$ cat src/rtl/apb3toahb_pkg.sv
// Shared types and AHB-Lite encodings for the APB3-to-AHB bridge.
package apb3toahb_pkg;

    typedef enum logic [1:0] {
        StIdle,
        StAddr,
        StData,
        StResp
    } state_e;

    localparam logic [1:0] HTRANS_IDLE   = 2'b00;
    localparam logic [1:0] HTRANS_NONSEQ = 2'b10;
    localparam logic [2:0] HSIZE_WORD    = 3'b010;
    localparam logic [2:0] HBURST_SINGLE = 3'b000;
    localparam logic [1:0] HRESP_OKAY    = 2'b00;
    localparam logic [1:0] HRESP_ERROR   = 2'b01;

    // Word-align the APB address and offset it into the AHB map (wraps mod 2^32).
    function automatic logic [31:0] ahb_addr(input logic [31:0] paddr, input logic [31:0] base);
        return base + {paddr[31:2], 2'b00};
    endfunction

endpackage

$ cat src/rtl/apb3_to_ahb_bridge_if.sv
// APB3 completer side plus AHB-Lite manager side of the bridge in one bundle.
// slave: bridge view; master: view of the APB initiator and AHB subordinate.
interface apb3_to_ahb_bridge_if #(
    parameter int unsigned ADDR_W = 32
);
    logic              PSEL;
    logic              PENABLE;
    logic              PWRITE;
    logic [ADDR_W-1:0] PADDR;
    logic [31:0]       PWDATA;
    logic [31:0]       PRDATA;
    logic              PREADY;
    logic              PSLVERR;
    logic [31:0]       HADDR;
    logic [1:0]        HTRANS;
    logic              HWRITE;
    logic [2:0]        HSIZE;
    logic [2:0]        HBURST;
    logic [31:0]       HWDATA;
    logic [31:0]       HRDATA;
    logic              HREADY;
    logic [1:0]        HRESP;

    modport slave (
        input  PSEL, PENABLE, PWRITE, PADDR, PWDATA, HRDATA, HREADY, HRESP,
        output PRDATA, PREADY, PSLVERR, HADDR, HTRANS, HWRITE, HSIZE, HBURST, HWDATA
    );

    modport master (
        output PSEL, PENABLE, PWRITE, PADDR, PWDATA, HRDATA, HREADY, HRESP,
        input  PRDATA, PREADY, PSLVERR, HADDR, HTRANS, HWRITE, HSIZE, HBURST, HWDATA
    );
endinterface

$ cat src/rtl/apb3toahb_tmo_cnt.sv
// Data-phase timeout counter: cleared on entry to DATA, counts stalled cycles,
// flags expiry once the count reaches Max. Built only with APB3TOAHB_TMO_EN.
`ifdef APB3TOAHB_TMO_EN
module apb3toahb_tmo_cnt #(
    parameter int unsigned Max = 256
) (
    input  logic clk,
    input  logic rst_n,
    input  logic clr,
    input  logic inc,
    output logic expire
);
    localparam int unsigned CntW = $clog2(Max + 1);

    logic [CntW-1:0] cnt_q;

    // Count stalled cycles; hold at Max so expiry stays asserted.
    always_ff @(posedge clk or negedge rst_n) begin
        if (!rst_n) begin
            cnt_q <= '0;
        end else if (clr) begin
            cnt_q <= '0;
        end else if (inc && !expire) begin
            cnt_q <= cnt_q + 1'b1;
        end
    end

    assign expire = (cnt_q == CntW'(Max));
endmodule
`endif

$ cat src/rtl/apb3_to_ahb_bridge.sv
// APB3 completer to AHB-Lite manager bridge: each APB transfer becomes one
// AHB SINGLE word transfer; the AHB result returns via PRDATA/PREADY/PSLVERR.
// Optional macro APB3TOAHB_TMO_EN adds a data-phase timeout of TMO_CYCLES.
module apb3_to_ahb_bridge
    import apb3toahb_pkg::*;
#(
    parameter int unsigned ADDR_W    = 32,
    parameter logic [31:0] BASE_ADDR = 32'h0
`ifdef APB3TOAHB_TMO_EN
    , parameter int unsigned TMO_CYCLES = 256
`endif
) (
    input logic              HCLK,
    input logic              HRESETN,
    apb3_to_ahb_bridge_if.slave bus
);
    state_e      state_q, state_d;
    logic [31:0] haddr_q, haddr_d;
    logic [31:0] hwdata_q, hwdata_d;
    logic [31:0] prdata_q, prdata_d;
    logic        hwrite_q, hwrite_d;
    logic        pslverr_q, pslverr_d;
    logic [31:0] paddr_ext;

    assign paddr_ext = 32'(bus.PADDR[ADDR_W-1:0]);

`ifdef APB3TOAHB_TMO_EN
    logic tmo_expire;

    apb3toahb_tmo_cnt #(
        .Max (TMO_CYCLES)
    ) u_tmo_cnt (
        .clk    (HCLK),
        .rst_n  (HRESETN),
        .clr    (state_q == StAddr && bus.HREADY),
        .inc    (state_q == StData && !bus.HREADY),
        .expire (tmo_expire)
    );
`endif

    // Next-state and registered-output updates for the transfer FSM.
    always_comb begin
        state_d   = state_q;
        haddr_d   = haddr_q;
        hwdata_d  = hwdata_q;
        hwrite_d  = hwrite_q;
        prdata_d  = prdata_q;
        pslverr_d = pslverr_q;
        unique case (state_q)
            StIdle: begin
                // Setup phases outside IDLE are deliberately ignored.
                if (bus.PSEL && !bus.PENABLE) begin
                    haddr_d  = ahb_addr(paddr_ext, BASE_ADDR);
                    hwrite_d = bus.PWRITE;
                    hwdata_d = bus.PWDATA;
                    state_d  = StAddr;
                end
            end
            StAddr: begin
                if (bus.HREADY) begin
                    state_d = StData;
                end
            end
            StData: begin
                if (bus.HREADY) begin
                    prdata_d  = hwrite_q ? 32'h0 : bus.HRDATA;
                    pslverr_d = (bus.HRESP == HRESP_ERROR);
                    state_d   = StResp;
                end
`ifdef APB3TOAHB_TMO_EN
                else if (tmo_expire) begin
                    // Abandon the stuck data phase on the APB side only.
                    prdata_d  = 32'h0;
                    pslverr_d = 1'b1;
                    state_d   = StResp;
                end
`endif
            end
            StResp: begin
                prdata_d  = 32'h0;
                pslverr_d = 1'b0;
                state_d   = StIdle;
            end
            default: state_d = StIdle;
        endcase
    end

    // State and output registers; reset abandons any transfer in flight.
    always_ff @(posedge HCLK or negedge HRESETN) begin
        if (!HRESETN) begin
            state_q   <= StIdle;
            haddr_q   <= 32'h0;
            hwdata_q  <= 32'h0;
            hwrite_q  <= 1'b0;
            prdata_q  <= 32'h0;
            pslverr_q <= 1'b0;
        end else begin
            state_q   <= state_d;
            haddr_q   <= haddr_d;
            hwdata_q  <= hwdata_d;
            hwrite_q  <= hwrite_d;
            prdata_q  <= prdata_d;
            pslverr_q <= pslverr_d;
        end
    end

    assign bus.HTRANS  = (state_q == StAddr) ? HTRANS_NONSEQ : HTRANS_IDLE;
    assign bus.PREADY  = (state_q == StResp);
    assign bus.HADDR   = haddr_q;
    assign bus.HWRITE  = hwrite_q;
    assign bus.HWDATA  = hwdata_q;
    assign bus.HSIZE   = HSIZE_WORD;
    assign bus.HBURST  = HBURST_SINGLE;
    assign bus.PRDATA  = prdata_q;
    assign bus.PSLVERR = pslverr_q;
endmodule

$ cat src/flat_wrapper.sv
// flat-port wrapper written by rule: the top's interface ports become plain ports
module apb3_to_ahb_bridge_flat import apb3toahb_pkg::*;
#(
    parameter int unsigned ADDR_W    = 32,
    parameter logic [31:0] BASE_ADDR = 32'h0

)
  (HCLK, HRESETN, bus_PSEL, bus_PENABLE, bus_PWRITE, bus_PADDR, bus_PWDATA, bus_HRDATA, bus_HREADY, bus_HRESP, bus_PRDATA, bus_PREADY, bus_PSLVERR, bus_HADDR, bus_HTRANS, bus_HWRITE, bus_HSIZE, bus_HBURST, bus_HWDATA);
  apb3_to_ahb_bridge_if #(.ADDR_W(ADDR_W)) bus_i ();
  input logic HCLK;
  input logic HRESETN;
  input wire logic [$bits(bus_i.PSEL)-1:0] bus_PSEL;
  input wire logic [$bits(bus_i.PENABLE)-1:0] bus_PENABLE;
  input wire logic [$bits(bus_i.PWRITE)-1:0] bus_PWRITE;
  input wire logic [$bits(bus_i.PADDR)-1:0] bus_PADDR;
  input wire logic [$bits(bus_i.PWDATA)-1:0] bus_PWDATA;
  input wire logic [$bits(bus_i.HRDATA)-1:0] bus_HRDATA;
  input wire logic [$bits(bus_i.HREADY)-1:0] bus_HREADY;
  input wire logic [$bits(bus_i.HRESP)-1:0] bus_HRESP;
  output wire logic [$bits(bus_i.PRDATA)-1:0] bus_PRDATA;
  output wire logic [$bits(bus_i.PREADY)-1:0] bus_PREADY;
  output wire logic [$bits(bus_i.PSLVERR)-1:0] bus_PSLVERR;
  output wire logic [$bits(bus_i.HADDR)-1:0] bus_HADDR;
  output wire logic [$bits(bus_i.HTRANS)-1:0] bus_HTRANS;
  output wire logic [$bits(bus_i.HWRITE)-1:0] bus_HWRITE;
  output wire logic [$bits(bus_i.HSIZE)-1:0] bus_HSIZE;
  output wire logic [$bits(bus_i.HBURST)-1:0] bus_HBURST;
  output wire logic [$bits(bus_i.HWDATA)-1:0] bus_HWDATA;
  assign bus_i.PSEL = bus_PSEL;
  assign bus_i.PENABLE = bus_PENABLE;
  assign bus_i.PWRITE = bus_PWRITE;
  assign bus_i.PADDR = bus_PADDR;
  assign bus_i.PWDATA = bus_PWDATA;
  assign bus_i.HRDATA = bus_HRDATA;
  assign bus_i.HREADY = bus_HREADY;
  assign bus_i.HRESP = bus_HRESP;
  assign bus_PRDATA = bus_i.PRDATA;
  assign bus_PREADY = bus_i.PREADY;
  assign bus_PSLVERR = bus_i.PSLVERR;
  assign bus_HADDR = bus_i.HADDR;
  assign bus_HTRANS = bus_i.HTRANS;
  assign bus_HWRITE = bus_i.HWRITE;
  assign bus_HSIZE = bus_i.HSIZE;
  assign bus_HBURST = bus_i.HBURST;
  assign bus_HWDATA = bus_i.HWDATA;
  apb3_to_ahb_bridge #(.ADDR_W(ADDR_W), .BASE_ADDR(BASE_ADDR)) u_core (.HCLK(HCLK), .HRESETN(HRESETN), .bus(bus_i));
endmodule
$ cat config.mk
export PLATFORM = asap7
export DESIGN_NAME = apb3_to_ahb_bridge_flat
export DESIGN_NICKNAME = d
export VERILOG_FILES = /design/src/rtl/apb3toahb_pkg.sv /design/src/rtl/apb3_to_ahb_bridge_if.sv /design/src/rtl/apb3toahb_tmo_cnt.sv /design/src/rtl/apb3_to_ahb_bridge.sv /design/src/flat_wrapper.sv
export SDC_FILE = /design/constraint.sdc
export NUM_CORES = 1
export LEC_CHECK = 0
export ABC_AREA = 1
export BUFFER_PORTS_ARGS = -buffer_cell BUFx2_ASAP7_75t_R
export CAP_MARGIN = 10
export CORE_MARGIN = 2
export CORE_UTILIZATION = 53
export CORNER = BC
export DETAILED_ROUTE_END_ITERATION = 8
export GPL_TIMING_DRIVEN = 0
export PLACE_DENSITY_LB_ADDON = 0.12
export SLEW_MARGIN = 20
export SYNTH_ARGS = -nofsm -noshare
export SYNTH_HDL_FRONTEND = slang
export SYNTH_SLANG_ARGS = --single-unit
$ cat constraint.sdc
# times in ps, capacitances in fF
create_clock -name HCLK -period 170 [get_ports HCLK]
set_input_delay 34 -clock HCLK [delete_from_list [all_inputs] [get_ports HCLK]]
set_output_delay 34 -clock HCLK [all_outputs]
set_load 10 [all_outputs]
==> impl_results.md, run 1 <==
- Pre-CTS setup slack: -23.6 ps
- GR Overflow Total: 0
- Post-Place Cells: roughly 980
- Area of the core: 157 sq um
- Share of post-route cells with drive strength above 1: between 40% and 50%
- ANT cells: 0
- Cell variety after synth: 22
- GPL Wtd Cong: 0.561
- Hold Path Class: input port to register
- PortBufs: roughly 200
- Max-slew headroom: 78.4%
- Slowest CP cell: DFFASRHQNx1
- Violated checks: negative setup slack
- Setup violators final: 55
- Slew Viols, Final: 0
- Synth Cell Area: 85.5 sq um
- Power Total: 7.81 mW
- Vias in the first global route: 6380
- Hold path start: bus_HRESP[1]
- Starting Density: around 54%
- DR iter-0 viols: 115
- Avg Synthesized Cell Area: 0.146 sq um
- Vias per std cell: 5.94
- DR WL/cell: 2.06 microns
- Maximum fanout along the worst path: 2
- Synth Warn #: 1
- Layout Cells excl Fill: 1098
- DRC Markers: 0
- Layout area overhead: 44.6%
- Clock-pin slew on the worst setup and hold paths: about 21 ps
- Cell row count: 46
- Hold Path Stages: 4
- DP Wirelength: 1660 microns
- Post-synthesis sequential area ratio: 43.5%
- Max-Cap Viols: 0
- Via count: 6527
- Critical path endpoint category: primary output
- First-pass GRT wire length: 3320 microns
- Worst r2r src: u_core.state_q[1]$_DFFE_PN0P_
- Final net count: 1105
- CP peak stage delay: approximately 45 ps
- Clock Sinks: about 100
- Number of fill cells: 697
- Gate Count Post-Synth: around 590
- Die X: 16.7 microns
- Peak VDD IR: 15.4 mV
- CP Buf/Inv Count: 3
- Final WL: roughly 2300 microns
- Crit start category: register
- Die ar.: 279 sq um
- Hold Vio Cnt, Final: 0
- WHS: between 4 and 5 ps
- CTS root buf: BUFx4
- FF-to-FF path depth: 6
- IO Count: 211
- RSZ-0062 raised after global routing: yes
- WP data required: 136 ps
- Total track usage: slightly above 9%
- Final Critical Period: 187 ps
- WS Path Type: register to primary output
- #FFs+latches synth: 98
- Hold Path End: u_core.bus.PSLVERR$_DFFE_PN0P_
- Final core utilization: between 70% and 80%
- Clock Latency Late Sink: 49 ps
- Clock buffer depth: 2
- CTS H-tree depth: 3
- Detail Route Antenna Nets: 0
- Worst-margin pin slew: 69.0 ps
- Power Dens Cells: roughly 63000 nW/um^2
- CP top delay family: flip-flops
- RR Endpoint: u_core.bus.PRDATA[3]$_DFFE_PN0P_
- CTS Buf Count: 9
- Leak: 60.7 nW
- Flop2flop setup slack: -8 ps
- Die H: 16.7 microns
- Number of detailed-route iterations in the first pass: 4
- Period utilization: 110%
- Highest clock rate: 5350 MHz
- Clock skew: 3.50 ps
- Crit path cell chain: BUFx3 > OR2x6 > INVx5 > BUFx12f
- Outcome: finished with violations
- Worst EP arrival: around 150 ps
- Largest net degree at the start of global routing: 49
- TritonCTS clock tree: built
- Setup WS post-layout: -17.0 ps
[layout make-up]
type | count | area, sq um | share of cell area, %
buffer | 47 | 6.66 | 5.39
clock buffer | 15 | 1.72 | 1.39
clock inverter | 1 | 0.0729 | 0.0590
inverter | 103 | 4.80 | 3.88
multi-input combinational | 332 | 39.1 | 31.6
sequential | 98 | 37.1 | 30.1
tap | 92 | 2.68 | 2.17
tie | 107 | 4.68 | 3.79
timing repair buffer | 301 | 26.4 | 21.4
timing repair inverter | 2 | 0.292 | 0.236
[logic make-up after synthesis]
kind of cell,count (synthesis),synth area share [%]
AOI/OAI and AO/OA,118,16.1
and+or+nand+nor,214,27.5
other,2,0.102
DFF,98,43.5
buffers and inverters,153,12.8
[synthesized netlist by cell type (all sizes together)]
library cell / count / share of area [%]
DFFASRHQN: 98 / 43
TIELO: 1 / 0.051
BUF: 50 / 7.3
OR2: 1 / 0.10
NAND2: 19 / 2.1
OAI21: 20 / 2.7
AND2: 29 / 3.0
NOR3: 63 / 12
OA21: 1 / 0.12
INV: 103 / 5.5
NOR2: 102 / 11
TIEHI: 1 / 0.051
AOI21: 97 / 13
[report_power, final]
| group | switching, mW | internal (mW) |
|---|---|---|
| Sequential | 0.136 | 1.54 |
| Combinational | 3.59 | 2.02 |
| Clock | 0.285 | 0.245 |
| Total | 4.01 | 3.80 |
[worst max path at each step]
stage / cells past startpoint / slack [ps] / start / end
after detailed placement: 5 / -24 / u_core.state_q[0]$_DFFE_PN0P_ / bus_PREADY
after global routing: 4 / -24 / u_core.state_q[1]$_DFFE_PN0P_ / bus_PREADY
after floorplan: 5 / 0.7 / u_core.state_q[1]$_DFFE_PN0P_ / u_core.state_q[0]$_DFFE_PN0P_
after global placement: 5 / -22 / u_core.state_q[0]$_DFFE_PN0P_ / bus_PREADY
after CTS: 5 / -28 / u_core.state_q[1]$_DFFE_PN0P_ / bus_PREADY
final: 4 / -17 / u_core.state_q[1]$_DFFE_PN0P_ / bus_PREADY
[registers in the layout (all words and copies together) (netlist names)]
register and count:
u_core.bus.HADDR 30, u_core.bus.HWDATA 32, u_core.bus.PRDATA 32, u_core.bus.PSLVERR 1, u_core.bus.HWRITE 1, u_core.state_q 2
[metal layers]
layer | track usage (%) | wire length, microns | vias to the layer above | part of all wire, %
M3 | 18.3 | 1100 | 448 | 49
M4 | 4.51 | 273 | 142 | 12
M7 | 0 | 0 | - | 0
M2 | 18.0 | 735 | 3438 | 33
M1 | - | - | 2497 | -
M6 | 0 | 0 | 0 | 0
M5 | 4.22 | 154 | 2 | 6.8
[cell usage in the layout, fill, tap and decap left out, drive strengths merged]
master / n
BUF: 363
INV: 106
NOR2: 102
TIEHI: 99
DFFASRHQN: 98
AOI21: 97
NOR3: 63
AND2: 29
OAI21: 20
NAND2: 19
TIELO: 8
OR2: 1
OA21: 1
[through the flow]
| stage | setup TNS (ps) | instance area [sq um] |
|---|---|---|
| finish | -189 | 124 |
| global route | -647 | 124 |
| CTS | -467 | 116 |
| detailed placement | -27.3 | 108 |
| global placement | -24.3 | 107 |
| floorplan | 0 | 90.1 |
[worst min-delay path, cell delays in order]
cell,delay [ps]
BUFx2,10
NOR2x1,8
OAI21x1,8
NOR2x1,7
[repair_timing]
action / CTS / global route
hold buffers: 69 / 0
setup endpoints to repair: 3 / 174
setup buffers: 9 / 9
endpoints found under the hold margin: 87 / 0
pin swaps: 0 / 61
gates resized for setup: 14 / 149
gates cloned: 0 / 15
(Power assumes the default switching activity.)
==> run 2: changes to the inputs <==
--- a/config.mk
+++ b/config.mk
@@ -13,6 +13,7 @@
 export CORNER = BC
 export DETAILED_ROUTE_END_ITERATION = 8
 export GPL_TIMING_DRIVEN = 0
+export MAX_ROUTING_LAYER = M5
 export PLACE_DENSITY_LB_ADDON = 0.12
 export SLEW_MARGIN = 20
 export SYNTH_ARGS = -nofsm -noshare
==> impl_results.md, run 2 (synthesis results as in run 1) <==
- Outcome: finished with violations
- Violated checks: negative setup slack
- Crit start category: register
- Worst EP arrival: 153 ps
- DR iter-0 viols: 154
- Power Dens Cells: 63400 nW/um^2
- Largest net degree at the start of global routing: a little under 50
- Vias per std cell: between 5 and 6
- DRC Markers: 0
- Wire length on M4: 244 microns
- Peak VDD IR: 15.4 mV
- Via count: between 6000 and 7000
- Share of post-route cells with drive strength above 1: 41.3%
- Pre-CTS setup slack: -23.7 ps
- WP data required: between 100 and 150 ps
- Highest clock rate: 5350 MHz
- Final WL: around 2300 microns
- RSZ-0062 raised after global routing: yes
- Final net count: 1107
- GPL Wtd Cong: 0.624
- Clock Latency Late Sink: 49 ps
- DR WL M3: 1100 microns
- Most common cell after layout, fill and taps aside: BUFx2
- Cell row count: 46
- Vias in the first global route: 6448
- Maximum fanout along the worst path: 2
- Layout area overhead: 43.4%
- Crit path cell chain: BUFx3 > OR2x6 > INVx5 > BUFx12f
- Hold Vio Cnt, Final: 0
- Uppermost routed layer: M5
- GR Overflow Total: 0
- Clock buffer depth: 2
- Worst-margin pin slew: 71.1 ps
- Number of detailed-route iterations in the first pass: 4
- WS Path Type: register to primary output
- CTS H-tree depth: 3
- Period utilization: 110%
- Setup WS post-layout: -16.9 ps
- Area of the core: 157 sq um
- Total track usage: between 10% and 20%
- Leak: 60.0 nW
- Number of fill cells: 699
- First-pass GRT wire length: 3300 microns
- Max-slew headroom: approximately 78%
- Clock-pin slew on the worst setup and hold paths: 21 ps
- Slew Viols, Final: 0
- WHS: ~4.9 ps
- DR WL/cell: 2.05 microns
- Die ar.: about 280 sq um
- Final core utilization: about four fifths
- Multi-input logic area: 38.4 sq um
- Max-Cap Viols: 0
- Starting Density: 54.4%
- ANT cells: 0
- Setup violators final: slightly above 80
- Slowest CP cell: DFFASRHQNx1
- CTS root buf: BUFx4
- Critical path endpoint category: primary output
- Power Total: roughly 7.8 mW
- IO Count: 211
- PortBufs: 199
- Clock skew: 3.29 ps
- Hold Path Class: input port to register
- Die X: 16.7 microns
- Clock Sinks: 98
- Final Critical Period: 187 ps
- Most frequent cells in the layout: 208 x BUFx2, 106 x BUFx3, 100 x NOR2x1
- Sequential standard cell area: between 30 and 40 sq um
- CP peak stage delay: 45 ps
- Detail Route Antenna Nets: 0
- Die H: 16.7 microns
- CTS Buf Count: 9
- DP Wirelength: 1660 microns
- M2 wire length: between 700 and 800 microns
- Sum Neg Setup Slack: -362 ps
- TritonCTS clock tree: built
run 2: layer usage:
metal	GRT usage (%)	up-vias
M1	-	2506
M3	18.1	430
M2	18.5	3478
M6	-	0
M5	4.34	0
M4	4.02	135
M7	-	-
run 2: timing repair:
item	in CTS	in global routing
endpoints found under the hold margin	87	0
cloned	0	15
setup endpoints to repair	4	168
setup buffers	9	12
pin swaps	0	49
resized for setup	15	128
hold buffers	69	0
run 2: final cells by class:
| cell class | instances | share of cell area, % |
|---|---|---|
| Multi-Input combinational cell | 332 | 31.3 |
| Sequential cell | 98 | 30.3 |
| Timing Repair Buffer | 303 | 21.4 |
| Buffer | 47 | 5.39 |
| Inverter | 103 | 3.91 |
| Tie cell | 107 | 3.82 |
| Tap cell | 92 | 2.19 |
| Clock buffer | 15 | 1.40 |
| Timing Repair inverter | 2 | 0.214 |
| Clock inverter | 1 | 0.0595 |
run 2: power breakdown:
group          switching, mW  internal (mW)  total, mW  leakage [nW]
Combinational           3.56           1.99       5.55          46.8
Clock                  0.287          0.245      0.532          1.40
Sequential             0.136           1.54       1.68          11.8
run 2: worst paths after layout:
kind,startpoint,end,slack (ps),cells after the start
setup / recovery,u_core.state_q[1]$_DFFE_PN0P_,bus_PREADY,-17,4
hold / removal,bus_HRESP[1],u_core.bus.PSLVERR$_DFFE_PN0P_,5,4
setup reg to reg,u_core.state_q[1]$_DFFE_PN0P_,u_core.bus.HWDATA[25]$_DFFE_PN0P_,-13,9
hold reg to reg,u_core.bus.HWDATA[9]$_DFFE_PN0P_,u_core.bus.HWDATA[9]$_DFFE_PN0P_,46,3
max in group asynchronous,HRESETN,u_core.bus.HWDATA[28]$_DFFE_PN0P_,83,5
min in group asynchronous,HRESETN,u_core.bus.HADDR[14]$_DFFE_PN0P_,9,3
run 2: stage by stage:
stage	cell area (sq um)	cells
after global routing	123	1100
after floorplan	90.1	690
after global placement	107	981
after detailed placement	108	983
final	123	1100
after CTS	116	1076
run 2: critical path, delay by kind of cell (launching register included):
kind / cells / cell delay, ps
buf+inv: 3 / 36
flops: 1 / 45
simple gates: 1 / 20
